### config.mk
export PLATFORM = ihp-sg13g2
export DESIGN_NAME = watch_time_core
export DESIGN_NICKNAME = d
export VERILOG_FILES = /design/src/rtl/watch_time_core_pkg.sv /design/src/rtl/watch_time_core_counter.sv /design/src/rtl/watch_time_core.sv
export SDC_FILE = /design/constraint.sdc
export NUM_CORES = 1
export LEC_CHECK = 0
export ABC_AREA = 1
export BUFFER_PORTS_ARGS = -buffer_cell sg13g2_buf_2
export CAP_MARGIN = 20
export CORE_AREA = 24 24 144 147
export CTS_BUF_LIST = sg13g2_buf_8 sg13g2_buf_16
export CTS_CLUSTER_SIZE = 5
export DETAILED_ROUTE_END_ITERATION = 6
export DIE_AREA = 0 0 168 171
export PLACE_DENSITY = 0.95
export SLEW_MARGIN = 30
export SYNTH_ARGS = -nofsm -noshare
export SYNTH_HDL_FRONTEND = slang
export SYNTH_SLANG_ARGS = --single-unit
### constraint.sdc
create_clock -name clk -period 3.5 [get_ports clk]
set_clock_uncertainty 0.2 [all_clocks]
set_input_delay 0.525 -clock clk [delete_from_list [all_inputs] [get_ports clk]]
set_output_delay 0.525 -clock clk [all_outputs]
set_load 0.005 [all_outputs]
### src/rtl/watch_time_core_pkg.sv
// Shared definitions for the watch time core: setting-state encoding, field limits and the
// binary-to-BCD split used on the display path.
package watch_time_core_pkg;

    typedef enum logic [2:0] {
        StRun     = 3'd0,
        StSetMin  = 3'd1,
        StSetHr   = 3'd2,
        StSetAmin = 3'd3,
        StSetAhr  = 3'd4
    } state_e;

    localparam int unsigned MaxSec  = 59;
    localparam int unsigned MaxMin  = 59;
    localparam int unsigned MaxHour = 23;

    // Compare-subtract split of a 0..79 value into {tens, units}.
    function automatic logic [7:0] bin2bcd(input logic [6:0] v);
        logic [6:0] r;
        logic [3:0] t;
        r = v;
        t = 4'd0;
        if (r >= 7'd40) begin r = r - 7'd40; t = t + 4'd4; end
        if (r >= 7'd20) begin r = r - 7'd20; t = t + 4'd2; end
        if (r >= 7'd10) begin r = r - 7'd10; t = t + 4'd1; end
        return {t, r[3:0]};
    endfunction

endpackage

### src/rtl/watch_time_core_counter.sv
// Modulo-(MAX+1) up/down counter for one time or alarm field; carry flags an increment at MAX.
module watch_time_core_counter #(
    parameter int unsigned MAX = 59,
    parameter int unsigned W   = 6
) (
    input  logic         clk,
    input  logic         rstn,
    input  logic         i_inc,
    input  logic         i_dec,
    input  logic         i_clr,
    output logic [W-1:0] o_val,
    output logic         o_carry
);

    logic [W-1:0] r_val;
    logic         w_at_max;

    assign w_at_max = (r_val == W'(MAX));
    assign o_carry  = i_inc & w_at_max;
    assign o_val    = r_val;

    always_ff @(posedge clk or negedge rstn) begin
        if (!rstn) begin
            r_val <= '0;
        end else if (i_clr) begin
            r_val <= '0;
        end else if (i_inc && !i_dec) begin
            r_val <= w_at_max ? '0 : r_val + W'(1);
        end else if (i_dec && !i_inc) begin
            r_val <= (r_val == '0) ? W'(MAX) : r_val - W'(1);
        end
    end

endmodule

### src/rtl/watch_time_core.sv
// Watch timekeeping core: second divider, HH:MM:SS time, one alarm, key-driven setting FSM
// and registered BCD display outputs with optional 12-hour mapping.
module watch_time_core
    import watch_time_core_pkg::*;
#(
    parameter int unsigned CLK_FRE   = 50_000_000,
    parameter int unsigned ALARM_SEC = 30
) (
    input  logic       clk,
    input  logic       rstn,
    input  logic       key_mode,
    input  logic       key_inc,
    input  logic       key_dec,
    input  logic       mode_12h,
    input  logic       alarm_en,
    output logic [3:0] hour_h_o,
    output logic [3:0] hour_l_o,
    output logic [3:0] minutes_h_o,
    output logic [3:0] minutes_l_o,
    output logic [3:0] seconds_h_o,
    output logic [3:0] seconds_l_o,
    output logic       pm_o,
    output logic       second_led,
    output logic       alarm_o,
    output logic [2:0] state_flag
);

    localparam int unsigned      TickW    = (CLK_FRE > 1) ? $clog2(CLK_FRE) : 1;
    localparam logic [TickW-1:0] TickLast = TickW'(CLK_FRE - 1);
    localparam logic [TickW-1:0] TickHalf = TickW'(CLK_FRE / 2 - 1);

    state_e           r_state, w_state_next;
    logic [TickW-1:0] r_tick_cnt;
    logic             r_led, r_alarm, r_match, r_pm;
    logic [5:0]       r_alarm_cnt;
    logic [23:0]      r_disp;

    logic       w_sec_tick, w_any_key, w_key_ok, w_advance, w_edit_inc, w_edit_dec;
    logic       w_enter_min, w_time_run, w_min_tick, w_match, w_pm;
    logic       w_sec_carry, w_min_carry, w_hour_carry, w_amin_carry, w_ahour_carry;
    logic       w_unused_carry;
    logic [5:0] w_sec, w_min, w_amin, w_disp_min, w_disp_sec;
    logic [4:0] w_hour, w_ahour, w_disp_hour, w_hour_shown;

    assign w_sec_tick = (r_tick_cnt == TickLast);
    assign w_any_key  = key_mode | key_inc | key_dec;
    // A ringing alarm swallows every key press.
    assign w_key_ok    = ~(r_alarm & w_any_key);
    assign w_advance   = w_key_ok & key_mode;
    assign w_edit_inc  = w_key_ok & ~key_mode & key_inc & ~key_dec;
    assign w_edit_dec  = w_key_ok & ~key_mode & key_dec & ~key_inc;
    assign w_enter_min = w_advance & (r_state == StRun);
    assign w_time_run  = w_sec_tick & ~w_enter_min &
                         (r_state inside {StRun, StSetAmin, StSetAhr});
    assign w_min_tick  = w_time_run & w_sec_carry;

    always_ff @(posedge clk or negedge rstn) begin
        if (!rstn) begin
            r_state    <= StRun;
            r_tick_cnt <= '0;
            r_led      <= 1'b0;
        end else begin
            r_state    <= w_state_next;
            r_tick_cnt <= w_sec_tick ? '0 : r_tick_cnt + TickW'(1);
            if (r_tick_cnt == TickHalf) begin
                r_led <= 1'b1;
            end else if (w_sec_tick) begin
                r_led <= 1'b0;
            end
        end
    end

    always_comb begin
        w_state_next = r_state;
        if (w_advance) begin
            case (r_state)
                StRun:     w_state_next = StSetMin;
                StSetMin:  w_state_next = StSetHr;
                StSetHr:   w_state_next = StSetAmin;
                StSetAmin: w_state_next = StSetAhr;
                default:   w_state_next = StRun;
            endcase
        end
    end

    watch_time_core_counter #(.MAX(MaxSec), .W(6)) u_sec (
        .clk(clk), .rstn(rstn), .i_inc(w_time_run), .i_dec(1'b0), .i_clr(w_enter_min),
        .o_val(w_sec), .o_carry(w_sec_carry)
    );
    watch_time_core_counter #(.MAX(MaxMin), .W(6)) u_min (
        .clk(clk), .rstn(rstn),
        .i_inc(w_min_tick | (w_edit_inc & (r_state == StSetMin))),
        .i_dec(w_edit_dec & (r_state == StSetMin)), .i_clr(1'b0),
        .o_val(w_min), .o_carry(w_min_carry)
    );
    watch_time_core_counter #(.MAX(MaxHour), .W(5)) u_hour (
        .clk(clk), .rstn(rstn),
        .i_inc((w_min_tick & w_min_carry) | (w_edit_inc & (r_state == StSetHr))),
        .i_dec(w_edit_dec & (r_state == StSetHr)), .i_clr(1'b0),
        .o_val(w_hour), .o_carry(w_hour_carry)
    );
    watch_time_core_counter #(.MAX(MaxMin), .W(6)) u_amin (
        .clk(clk), .rstn(rstn), .i_inc(w_edit_inc & (r_state == StSetAmin)),
        .i_dec(w_edit_dec & (r_state == StSetAmin)), .i_clr(1'b0),
        .o_val(w_amin), .o_carry(w_amin_carry)
    );
    watch_time_core_counter #(.MAX(MaxHour), .W(5)) u_ahour (
        .clk(clk), .rstn(rstn), .i_inc(w_edit_inc & (r_state == StSetAhr)),
        .i_dec(w_edit_dec & (r_state == StSetAhr)), .i_clr(1'b0),
        .o_val(w_ahour), .o_carry(w_ahour_carry)
    );

    assign w_unused_carry = ^{w_hour_carry, w_amin_carry, w_ahour_carry};

    assign w_match = (r_state == StRun) & alarm_en & (w_sec == 6'd0) &
                     (w_min == w_amin) & (w_hour == w_ahour);

    // Arm only on the rising edge of the match so a dismissed alarm stays quiet for the rest
    // of the matching second.
    always_ff @(posedge clk or negedge rstn) begin
        if (!rstn) begin
            r_alarm     <= 1'b0;
            r_alarm_cnt <= 6'd0;
            r_match     <= 1'b0;
        end else begin
            r_match <= w_match;
            if (r_alarm) begin
                if (!alarm_en || w_any_key) begin
                    r_alarm     <= 1'b0;
                    r_alarm_cnt <= 6'd0;
                end else if (w_sec_tick) begin
                    r_alarm_cnt <= r_alarm_cnt - 6'd1;
                    if (r_alarm_cnt == 6'd1) begin
                        r_alarm <= 1'b0;
                    end
                end
            end else if (w_match && !r_match) begin
                r_alarm     <= 1'b1;
                r_alarm_cnt <= 6'(ALARM_SEC);
            end
        end
    end

    always_comb begin
        w_disp_hour  = w_hour;
        w_disp_min   = w_min;
        w_disp_sec   = w_sec;
        w_pm         = 1'b0;
        if (r_state == StSetAmin || r_state == StSetAhr) begin
            w_disp_hour = w_ahour;
            w_disp_min  = w_amin;
            w_disp_sec  = 6'd0;
        end
        w_hour_shown = w_disp_hour;
        if (mode_12h) begin
            w_pm = (w_disp_hour >= 5'd12);
            if (w_disp_hour == 5'd0) begin
                w_hour_shown = 5'd12;
            end else if (w_disp_hour > 5'd12) begin
                w_hour_shown = w_disp_hour - 5'd12;
            end
        end
    end

    always_ff @(posedge clk or negedge rstn) begin
        if (!rstn) begin
            r_disp <= 24'd0;
            r_pm   <= 1'b0;
        end else begin
            r_disp <= {bin2bcd({2'b00, w_hour_shown}), bin2bcd({1'b0, w_disp_min}),
                       bin2bcd({1'b0, w_disp_sec})};
            r_pm   <= w_pm;
        end
    end

    assign {hour_h_o, hour_l_o, minutes_h_o, minutes_l_o, seconds_h_o, seconds_l_o} = r_disp;
    assign pm_o       = r_pm;
    assign second_led = r_led;
    assign alarm_o    = r_alarm;
    assign state_flag = r_state;

endmodule

==> impl_summary.md, run 1 <==
Yosys
For this run, the number of Yosys warnings is 1. Synthesis produced 663 cells. The simple-gate share of the synthesized area is 0.280. By area the synthesized netlist is led by sg13g2_dfrbpq_1, sg13g2_nand2_1, sg13g2_inv_1. The synthesized cell area is 9200 µm². The post-synthesis average cell area is 13.9 µm². The fraction of synthesized cell area taken by the top area cell type is 0.464. The fraction of the mapped netlist area in compound gates is 0.111.

The register area share after synthesis is 0.464. The main combinational cell family by area after synthesis is simple AND/OR/NAND/NOR gates. The mux cell area share after synthesis is 0. After synthesis the netlist holds a flip-flop and latch count of 87.

Of the total synthesized cell area, the portion taken by XOR and XNOR cells is 0.0679. The cell type with the highest aggregate area in the netlist is sg13g2_dfrbpq_1. The count of unique library cells instantiated by Yosys is 29.

Layout
The count of nets after finishing is 730. For this run, the share of the core covered by cells in the final layout is 0.733. Summing all multi-input logic gate instances after layout gives 4220 µm². In the final layout, the share of cells above drive strength 1 is 0.0918. The footprint of the flip-flops and latches is 4260 µm². The growth of design area from synthesis to finish is 12.1%.

The repair_antennas step left the layout with diodes totalling 0. The number of fillers in the final layout is 579.

Floorplanning
The floorplan step set the die width to 168 µm. The floorplan step defined a core boundary enclosing 14100 µm². From bottom edge to top edge, the die measures 171 µm. The full die area is 28700 µm².

The top-level port count is 37. The count of inserted tapcells is 0. The floorplan has 31 rows.

For this configuration, the core starts out at a cell density of 0.654.

Timing
Setup repair after global routing left no endpoint under its margin. Derived from the worst setup path, the maximum achievable clock frequency is 447 MHz. The max-fanout violation count is 1. The worst hold slack is 0.0770 ns. At the pin with the least slew margin, the transition time is 0.382 ns. The worst-case headroom to the max-slew limit is 0.847. Setup violations remaining at the end of the flow were counted as 0. The final hold violation count came to 0. After routing, the total negative slack on setup checks comes to 0 ns. The share of the cycle needed by the critical path after routing is 0.639. For the finished layout, the period the worst path requires is 2.24 ns.

The count of final max-slew check failures is 0.

Clock network
Gates resized during post-CTS repair numbered 0. The number of buffers added by the clock tree synthesis step is 17. The H-tree generated during clock tree synthesis spans 4 levels. In this run the clock root is driven by a sg13g2_buf_8. The clock latency reported for the late side of the worst-skew pair is 0.30 ns. For this design, the sink count on the clock tree is 87. Hold repair after CTS inserted 0 buffers.

The clock transition at the registers of the reported paths is 0.03 ns. After clock tree synthesis, the setup repair step added 0 buffers. Counting along the longest clock path gives a buffer depth of 2. The TritonCTS clock tree is done.

Critical path
At the worst endpoint, the required time is 3.47 ns. Walking the worst path, the cells encountered are inv_1, nand3_1, nand2_2, buf_1, nand2_1, nand2_1, nand3_1, nor2_1, nor2b_1, nand2_1, a21oi_1, nor2_1, nand2_1, nand2_1, nand2_1, nand2_1, nand2_1. The largest fanout on the critical path is 8. The critical path startpoint is state_flag[1]. The critical path depth is 17. The worst setup path is launched from a register.

Data arrives at the worst endpoint at 2.21 ns. The cell with the largest stage delay on the worst path is sg13g2_dfrbpq_1. The capturing element of the worst setup path is r_disp[18]. The cell class contributing the biggest share of worst-path delay is simple AND/OR/NAND/NOR gates. The critical register-to-register path endpoint is r_disp[18].

For this run, the slowest stage of the critical path takes 0.20 ns. The critical path is of the reg -> reg type. The worst register-to-register path has a depth of 17. The most frequent cell on the critical path is sg13g2_nand2_1. The combined buffer and inverter count along the critical path is 2.

STA classifies the critical path endpoint as a register. The startpoint of the lowest-slack register-to-register path is state_flag[1]. Across all register-to-register paths, the minimum setup slack is 1.26 ns.

Place
Summed over all nets, the half-perimeter wirelength after detailed placement is 13.0 mm. The number of buffers inserted by port buffering is 32. The last weighted congestion value of the routability-driven placer is 0.507.

Drt
The detailed-route DRC error count is 0. The pre-antenna-repair detailed-routing pass consisted of 5 iterations. The post-detailed-route wirelength per cell is 23.5 µm.

The detail route stage leaves a number of antenna-violating nets equal to 0. The post-detailed-routing wire length is 17.2 mm. Summing over every cut layer, the via total after detailed routing is 4818. The starting DRC count in detailed routing is 500. The mean number of vias per cell is 6.60. The sum of routed wire segments on Metal2 is 8.58 mm. The detailed-routed wire length on Metal3 is 7.06 mm. The detailed-routed wire length on Metal4 is 1.51 mm.

Power
The leakage power of the design is 0.310 µW. The worst vdd rail ir drop is 0.00567 V. In this run the power density over the cells is 368 nW/µm².

Flow run
The max capacitance violation total is 0.

Global routing
The initial antenna violation count is 0. The total global routing overflow is 0. The via count of the first global-routing pass is 4595. The overall track demand over capacity in global routing is 0.0823.

Entering global routing, the biggest net connects 17 pins. The global-route wire length before repair is 27.6 mm.

Worst hold path
The min-delay analysis places its worst path in the category reg -> reg.

Outcome
The flow ran to the end, but the final reports show violations. The final reports fail on max-fanout violations.
-- where the power goes --
part	internal (µW)	switching (µW)	total (µW)
combinational	385	592	978
clock	691	309	1000
sequential	1690	129	1820
-- cells in the mapped netlist (all sizes together) --
master and count:
nand2 127, inv 103, dfrbpq 87, nor2 69
a21oi 45, o21ai 38, nand3 36, xnor2 35
nor3 26, nor4 17, buf 14, nand4 12
a22oi 11, nor2b 11, nand2b 8, xor2 8
a21o 6, a221oi 5, and2 3, nand3b 1
tielo 1
-- logic make-up after synthesis --
logic type,after synthesis
DFF,87
other,1
xor gates and xnor gates,43
AOI/OAI and AO/OA,105
and+or+nand+nor,310
buffers and inverters,117
-- metrics by stage --
stage	power [µW]	area (µm²)	cells	setup slack, ns
floorplan	2500	9220	666	1.69
global placement	2720	9510	704	1.44
detailed placement	2780	9510	704	1.36
CTS	3790	10300	730	1.32
global route	3980	10300	730	1.08
finish	3790	10300	730	1.26
-- worst min-delay path by stage --
stage,startpoint,to,slack [ns],cells past startpoint
final,r_tick_cnt[0],r_tick_cnt[0],0.08,1
after global routing,r_tick_cnt[0],r_tick_cnt[0],0.10,1
after CTS,r_tick_cnt[0],r_tick_cnt[0],0.08,1
after detailed placement,r_tick_cnt[0],r_tick_cnt[0],0.07,1
after global placement,r_tick_cnt[1],r_tick_cnt[1],0.07,1
after floorplan,r_tick_cnt[1],r_tick_cnt[1],0.06,1
-- area by class of cell --
class	count	share of cell area
inverters	103	0.0547
repair buffers	52	0.0422
clock buffers	17	0.0727
tie cells	4	0.00282
flip-flops and latches	87	0.413
multi-input cells	458	0.409
clock inverters	9	0.00475
-- cells in the final DEF (no fill, tap or decap) --
master,count
sg13g2_buf_8,1
sg13g2_nor2b_1,7
sg13g2_tielo,4
sg13g2_nor4_1,17
sg13g2_a22oi_1,11
sg13g2_a21oi_1,45
sg13g2_nand2_1,120
sg13g2_xor2_1,8
sg13g2_o21ai_1,38
sg13g2_dfrbpq_1,87
sg13g2_buf_16,16
sg13g2_nor3_1,26
sg13g2_and2_1,3
sg13g2_nand2_2,7
sg13g2_nor2b_2,4
sg13g2_nand2b_1,7
sg13g2_nor2_1,65
sg13g2_a21o_1,6
sg13g2_buf_1,20
sg13g2_nand4_1,12
sg13g2_a221oi_1,5
sg13g2_nand3_1,36
sg13g2_nand3b_1,1
sg13g2_nor2_2,4
sg13g2_xnor2_1,35
sg13g2_buf_2,32
sg13g2_inv_1,110
sg13g2_nand2b_2,1
sg13g2_inv_2,2
-- routing by layer --
metal   share of wire  GRT usage  vias up
Metal1              -          -     2358
Metal2           0.50      0.214     2171
Metal3           0.41      0.119      280
Metal4          0.088    0.00808        9
Metal5         0.0022          0        -
-- sequential cells by signal (all words and copies together) (netlist names) --
signal,count
u_amin.o_val,6
r_disp,20
u_min.o_val,6
pm_o,1
r_alarm_cnt,6
u_hour.o_val,5
u_ahour.o_val,5
r_tick_cnt,26
r_match,1
state_flag,3
alarm_o,1
second_led,1
u_sec.o_val,6
Note: power is estimated with default switching activity, not from simulation.
==> run 2, diff against run 1 <==
Settings changed: CORE_AREA 24 24 144 147 to 24 24 148 151, DIE_AREA 0 0 168 171 to 0 0 172 175, PLACE_DENSITY 0.95 to 0.9.
Clock period 3.5 ns to 2.3 ns, I/O delays scaled along.
==> run 2 against run 1 <==
The run still ends with max-fanout violations unresolved; critical path depth down 1; non-clock buffer count up 2; routed wire length down 2.6%; largest cell class unchanged.
==> impl_summary.md, run 2 (synthesized netlist as in run 1, its figures left out) <==
Critical path
The data required time of the worst path is 2.27 ns (was 3.47 ns). The nature of the critical path startpoint is a register (unchanged). The category of the critical setup timing path is reg -> reg (unchanged). The largest fanout on the critical path is 5 (was 8). The data arrival time of the critical path is 2.03 ns (was 2.21 ns). The slack of the worst reg-to-reg path was 0.24 ns (was 1.26 ns). The critical path capture point type is a register (unchanged).

Floorplanning
The chip width is 172 µm (was 168 µm). The placeable core region is 15000 µm² (was 14100 µm²). The count of inserted tapcells is 0 (unchanged). The full die area was 30100 µm² (was 28700 µm²). The number of core rows is 32 (was 31). The height of the die came to 175 µm (was 171 µm). The top-level port count was 37 (unchanged). The effective utilization at floorplan is 0.614 (was 0.654).

Clock network
The post-cts hold buffer count came to 0 (unchanged). The TritonCTS clock tree is done (unchanged). The clock sink count is 87 (unchanged). The clock transition at the registers of the reported paths came to 0.03 ns (about the same). The clock root buffer is sg13g2_buf_8 (unchanged). The number of buffers added by the clock tree synthesis step was 17 (unchanged).

The level count of the clock H-tree is 4 (unchanged). The clock latency reported for the late side of the worst-skew pair is 0.30 ns (about the same). The largest buffer count on any clock path was 2 (unchanged).

Layout
The growth of design area from synthesis to finish came to 12.4% (was 12.1%). The most flop-heavy register is r_tick_cnt (unchanged). Largest regs: r_tick_cnt (26), r_disp (20) (unchanged).

The flip-flop count of the largest register, all copies and words added is 26 (unchanged). The most common cell after layout, fill and taps aside was sg13g2_nand2_1 (unchanged). Commonest cells after routing, fill and taps aside: sg13g2_nand2_1, sg13g2_inv_1, sg13g2_dfrbpq_1, sg13g2_nor2_1, sg13g2_a21oi_1 (unchanged). The ratio of cells with drive above 1 in the final layout is 0.0997 (was 0.0918). The count of nets after finishing is 732 (was 730).

The number of antenna diodes is 0 (unchanged).

Place
The last weighted congestion value of the routability-driven placer is 0.485 (was 0.507). The worst setup slack before clock tree synthesis is 0.209 ns (was 1.36 ns). The number of buffers inserted by port buffering is 32 (unchanged). The detailed-placement wirelength estimate came to 12.8 mm (was 13.0 mm).

Drt
The starting DRC count in detailed routing is 342 (was 500). The sum of routed wire segments on Metal2 was 8.45 mm (was 8.58 mm). The mean number of vias per cell is 6.40 (was 6.60). The detailed-route DRC error count is 0 (unchanged). The overall via count from detail_route came to 4682 (was 4818).

The detailed-routed wire length on Metal4 was 1.18 mm (was 1.51 mm). The count of antenna-violating nets left after detailed routing is 0 (unchanged). The post-detailed-route wirelength per cell is 22.9 µm (was 23.5 µm). The post-detailed-routing wire length came to 16.7 mm (was 17.2 mm). The detailed-routed wire length on Metal3 is 7.08 mm (was 7.06 mm). The iteration count of the initial detailed-routing pass is 5 (unchanged).

Global routing
The pin count of the biggest net entering global routing came to 17 (unchanged). The global-route wire length before repair came to 27.6 mm (about the same). The initial antenna violation count is 0 (unchanged). The overall track demand over capacity in global routing is 0.0776 (was 0.0823). The via count of the first global-routing pass is 4523 (was 4595). The total global routing overflow is 0 (unchanged).

Timing
The share of the cycle needed by the critical path after routing is 0.897 (was 0.639). The minimum clock period after layout is 2.06 ns (was 2.24 ns). The setup violation total in the final timing report is 0 (unchanged).

Setup repair after global routing missed its margin: no (unchanged). The accumulated negative setup slack is 0 ns (unchanged). The max-fanout violation count is 1 (unchanged). The slack of the critical path came to 0.238 ns (was 1.26 ns). The upper clock frequency limit is 485 MHz (was 447 MHz).

The final hold violation count came to 0 (unchanged). The count of final max-slew check failures is 0 (unchanged). The slew at the pin closest to its max-slew limit is 0.336 ns (was 0.382 ns).

The worst-case headroom to the max-slew limit was 0.866 (was 0.847).

Outcome
Status: finished, violations left (unchanged). Failing checks: max-fanout violations (unchanged).

Power
The leakage power of the design is 0.356 µW (was 0.310 µW). The total power density per cell area is 560 nW/µm² (was 368 nW/µm²). The worst vdd rail ir drop is 0.00749 V (was 0.00567 V).

Flow run
The max capacitance violation total is 0 (unchanged).

Worst hold path
The path class of the lowest-slack min-delay path is in -> reg (was reg -> reg).
-- run 2: report_power, final --
part	total (µW)	switching (µW)	internal, µW
logic	1500	909	592
clock network	1520	468	1050
registers	2760	196	2570
total	5780	1570	4210
-- run 2: final cells by class --
class | instances | area, µm²
clock buffer | 17 | 749
clock inverter | 9 | 49.0
fill | 704 | 4640
inverter | 103 | 564
multi-input combinational | 458 | 4230
sequential | 87 | 4260
tie | 4 | 29.0
timing repair buffer | 54 | 457
-- run 2: path summary, 6_finish.rpt --
check | from | to | cells past startpoint
worst max-delay path | r_tick_cnt[0] | r_tick_cnt[20] | 16
worst min-delay path | mode_12h | pm_o | 3
worst max register to register | r_tick_cnt[0] | r_tick_cnt[20] | 16
worst min register to register | r_tick_cnt[1] | r_tick_cnt[1] | 1
max in group asynchronous | rstn | u_min.o_val[5] | 4
min in group asynchronous | rstn | r_alarm_cnt[1] | 1
-- run 2: routing by layer --
metal / vias to the layer above / part of all wire / global-route usage
Metal5: - / 0.0014 / 0
Metal2: 2091 / 0.51 / 0.199
Metal1: 2352 / - / -
Metal4: 6 / 0.070 / 0.00687
Metal3: 233 / 0.42 / 0.114
-- run 2: per-stage QoR --
stage	utilization	power, µW	area, µm²	instances	hold WS [ns]
after floorplan	-	3800	9220	666	0.0580
after global placement	0.636	4140	9520	705	0.0688
after detailed placement	0.636	4240	9520	705	0.0697
after CTS	0.689	5790	10300	731	0.0320
after global routing	0.690	6090	10300	732	0.0427
final	0.690	5780	10300	732	0.0465
-- run 2: timing repair --
action                     4_1_cts  5_1_grt
setup buffers                    0        1
setup endpoints to repair        0        4
gates resized for setup          0        2
-- run 2: critical path: stages, from the launching register on --
cell and delay [ns]:
sg13g2_dfrbpq_1 0.21, sg13g2_nand2_2 0.08, sg13g2_nor2b_2 0.09, sg13g2_nand2_2 0.07, sg13g2_nor2b_2 0.08, sg13g2_nand2_2 0.08, sg13g2_nor2b_2 0.10, sg13g2_nand2_2 0.09
sg13g2_nor2b_2 0.09, sg13g2_nand3_1 0.16, sg13g2_nor2_2 0.12, sg13g2_nand2b_2 0.10, sg13g2_nor2_2 0.13, sg13g2_nand2_1 0.08, sg13g2_nor2_2 0.11, sg13g2_xnor2_1 0.11
sg13g2_nor2_1 0.04
==> run 3, diff against run 2 <==
Settings changed: CORE_AREA 24 24 148 151 to 24 24 155 158, DIE_AREA 0 0 172 175 to 0 0 179 182, PLACE_DENSITY 0.9 to 0.89, SYNTH_HIERARCHICAL set to 1.
==> run 3 against run 2 <==
The flow finishes with violations (max-fanout violations, negative setup slack); combinational power is 31% higher; register-to-register slack worse by 0.27 ns; worst hold slack better by 0.015 ns; cell count is 23% higher; first-iteration DRC count is 1.5% higher; sequential power is 4% higher; critical path type unchanged; largest power group unchanged; highest routed layer unchanged.
==> impl_summary.md, run 3 <==
Critical path
The cell class contributing the biggest share of worst-path delay is simple AND/OR/NAND/NOR gates (unchanged). The number of cell instances on the worst register-to-register path came to 19 (was 16). The most frequent cell on the critical path is sg13g2_nand2_1. The data required time of the worst path is 2.27 ns (about the same).

The largest fanout on the critical path is 5 (unchanged). The critical register-to-register path endpoint is u_hour/o_val[3] (was r_tick_cnt[20]). The slack of the worst reg-to-reg path came to -0.03 ns (was 0.24 ns). The cell with the largest stage delay on the worst path is sg13g2_dfrbpq_1 (unchanged).

The combined buffer and inverter count along the critical path is 3 (was 0). Cells traversed along the worst timing path: inv_1, nor4_2, nand4_1, nor2_2, inv_2, a221oi_1, and2_1, nand2_1, o21ai_1, and2_1, nand3_1, o21ai_1, inv_1, nor3_2, nor2b_2, nand2_1, nand2_1, nor2_1, nor2b_1 (was nand2_2, nor2b_2, nand2_2, nor2b_2, nand2_2, nor2b_2, nand2_2, nor2b_2, nand3_1, nor2_2, nand2b_2, nor2_2, nand2_1, nor2_2, xnor2_1, nor2_1). The category of the critical setup timing path is reg -> reg (unchanged).

The critical path capture point type is a register (unchanged). The startpoint of the lowest-slack register-to-register path was r_tick_cnt[17] (was r_tick_cnt[0]). The data arrival time of the critical path was 2.30 ns (was 2.03 ns). The largest stage delay on the critical path is 0.22 ns (was 0.21 ns). The nature of the critical path startpoint is a register (unchanged).

Place
The last weighted congestion value of the routability-driven placer is 0.472 (was 0.485). The number of buffers inserted by port buffering is 32 (unchanged). The cell area after placement is 10800 µm² (was 9520 µm²). The detailed-placement wirelength estimate is 13.7 mm (was 12.8 mm).

Global routing
The global-route wire length before repair is 29.4 mm (was 27.6 mm). The total global routing overflow is 0 (unchanged). The via count of the first global-routing pass is 4986 (was 4523). The pin count of the biggest net entering global routing is 17 (unchanged).

The initial antenna violation count was 0 (unchanged). The overall track demand over capacity in global routing is 0.0755 (was 0.0776).

Floorplanning
The top-level port count is 37 (unchanged). The placeable core region is 16800 µm² (was 15000 µm²). The number of core rows is 34 (was 32). The height of the die is 182 µm (was 175 µm). The full die area is 32600 µm² (was 30100 µm²). The effective utilization at floorplan is 0.607 (was 0.614). The count of inserted tapcells was 0 (unchanged). The chip width is 179 µm (was 172 µm).

Layout
The growth of design area from synthesis to finish came to 16.5% (was 12.4%). The ratio of cells with drive above 1 in the final layout is 0.155 (was 0.0997). The flip-flop count of the largest register, all copies and words added is 26 (unchanged). The most flop-heavy register was r_tick_cnt (unchanged). The count of nets after finishing is 904 (was 732). The final non-filler cell area is 11900 µm² (was 10300 µm²). Largest regs: r_tick_cnt (26), r_disp (20) (unchanged). The most common cell after layout, fill and taps aside is sg13g2_nand2_1 (unchanged).

Commonest cells after routing, fill and taps aside: sg13g2_nand2_1, sg13g2_inv_1, sg13g2_dfrbpq_1, sg13g2_nor2_1, sg13g2_buf_1 (was sg13g2_nand2_1, sg13g2_inv_1, sg13g2_dfrbpq_1, sg13g2_nor2_1, sg13g2_a21oi_1). The utilization after layout is 0.706 (was 0.690). The number of antenna diodes is 0 (unchanged).

Clock network
The clock transition at the registers of the reported paths is 0.03 ns (about the same). The largest buffer count on any clock path is 2 (unchanged). The TritonCTS clock tree is done (unchanged).

The clock root buffer is sg13g2_buf_8 (unchanged). The level count of the clock H-tree was 4 (unchanged). The clock latency reported for the late side of the worst-skew pair is 0.29 ns (was 0.30 ns). The number of buffers added by the clock tree synthesis step is 17 (unchanged). The clock sink count was 87 (unchanged). The post-cts hold buffer count came to 0 (unchanged).

Drt
The mean number of vias per cell is 5.86 (was 6.40). The starting DRC count in detailed routing is 347 (was 342). The count of antenna-violating nets left after detailed routing was 0 (unchanged).

The detailed-route DRC error count was 0 (unchanged). The overall via count from detail_route came to 5300 (was 4682). The iteration count of the initial detailed-routing pass is 5 (unchanged). The post-detailed-routing wire length was 18.3 mm (was 16.7 mm). The post-detailed-route wirelength per cell is 20.2 µm (was 22.9 µm).

Timing
The upper clock frequency limit is 430 MHz (was 485 MHz). The slew at the pin closest to its max-slew limit is 0.607 ns (was 0.336 ns). The final hold violation count is 0 (unchanged). The setup violation total in the final timing report came to 5 (was 0).

The worst-case headroom to the max-slew limit was 0.758 (was 0.866). The slack of the critical path is -0.0283 ns (was 0.238 ns). The max-fanout violation count was 1 (unchanged).

The count of final max-slew check failures is 0 (unchanged). The minimum clock period after layout is 2.33 ns (was 2.06 ns). The share of the cycle needed by the critical path after routing is 1.01 (was 0.897). Setup repair after global routing missed its margin: yes (was no).

Yosys
The gate count of the mapped netlist is 773 (was 663). The total number of yosys warnings came to 8 (was 1). The post-synthesis average cell area is 13.2 µm² (was 13.9 µm²). The synthesized cell area is 10200 µm² (was 9200 µm²).

Power
The total power after layout is 6350 µW (was 5780 µW). The leakage power of the design is 0.385 µW (was 0.356 µW). The worst vdd rail ir drop is 0.0145 V (was 0.00749 V). The total power density per cell area is 536 nW/µm² (was 560 nW/µm²).

Outcome
Status: finished, violations left (unchanged). Failing checks: max-fanout violations, negative setup slack (was max-fanout violations).

Flow run
The max capacitance violation total was 0 (unchanged).

Worst hold path
The path class of the lowest-slack min-delay path is in -> async (was in -> reg).
==> run 3: cell types whose count changed in the layout (fill, tap and decap cells not counted), sizes merged, moves of 9 or more <==
cell,delta
nor3,+15
nand2,+33
nand4,+9
o21ai,+11
nor2b,+9
tielo,+17
nor2,+29
buf,+41
inv,+30
nand2b,+12
a21oi,-12
nor4,-9
==> run 3: how the worst max path moves through the flow <==
stage | startpoint | endpoint | cells after the start
after floorplan | r_tick_cnt[0] | u_hour/o_val[3] | 19
after global placement | r_tick_cnt[12] | u_hour/o_val[4] | 21
after detailed placement | r_tick_cnt[14] | u_hour/o_val[3] | 21
after CTS | r_tick_cnt[22] | u_hour/o_val[3] | 21
after global routing | r_tick_cnt[17] | u_hour/o_val[3] | 19
final | r_tick_cnt[17] | u_hour/o_val[3] | 19
==> run 3: repair_timing <==
action                                  4_1_cts  5_1_grt
pin swaps                                     1        4
endpoints found under the setup margin        9       35
gates resized for setup                       3       16
setup buffers                                12       13
hold endpoints to repair                      0        0
==> run 3: through the flow <==
step / hold WS (ns) / instances / setup TNS, ns / setup slack [ns]
5_1_grt: 0.0537 / 904 / -2.29 / -0.289
2_1_floorplan: 0.0451 / 793 / -0.179 / -0.0562
4_1_cts: 0.0557 / 895 / 0 / 0.00280
3_3_place_gp: 0.0535 / 857 / 0 / 0.0599
6_report: 0.0611 / 904 / -0.0784 / -0.0283
3_5_place_dp: 0.0573 / 857 / -0.0458 / -0.0199
==> run 3: where the power goes <==
group          total [µW]  switching [µW]  internal, µW
clock network        1520             466          1050
logic                1970            1200           771
registers            2860             233          2620
==> run 3: worst register-to-register path: stages (launching register included) <==
cell	delay, ns
sg13g2_dfrbpq_1	0.22
sg13g2_inv_1	0.11
sg13g2_nor4_2	0.18
sg13g2_nand4_1	0.17
sg13g2_nor2_2	0.10
sg13g2_inv_2	0.06
sg13g2_a221oi_1	0.12
sg13g2_and2_1	0.15
sg13g2_nand2_1	0.06
sg13g2_o21ai_1	0.06
sg13g2_and2_1	0.13
sg13g2_nand3_1	0.09
sg13g2_o21ai_1	0.10
sg13g2_inv_1	0.09
sg13g2_nor3_2	0.07
sg13g2_nor2b_2	0.12
sg13g2_nand2_1	0.06
sg13g2_nand2_1	0.04
sg13g2_nor2_1	0.04
sg13g2_nor2b_1	0.06
==> run 3: layer usage <==
layer | vias up | wire, µm | GRT usage
Metal4 | 3 | 889 | 0.00177
Metal3 | 183 | 6930 | 0.106
Metal5 | - | 16 | 0
Metal2 | 2320 | 10400 | 0.205
Metal1 | 2794 | - | -
==> run 3: cell type report <==
cell class                      instances  area [µm²]
Clock buffer                           17         749
Clock inverter                          9        49.0
Multi-Input combinational cell        542        5040
Sequential cell                        87        4270
Timing Repair Buffer                   95         786
Fill cell                             778        4930
Inverter                              133         811
Tie cell                               21         152
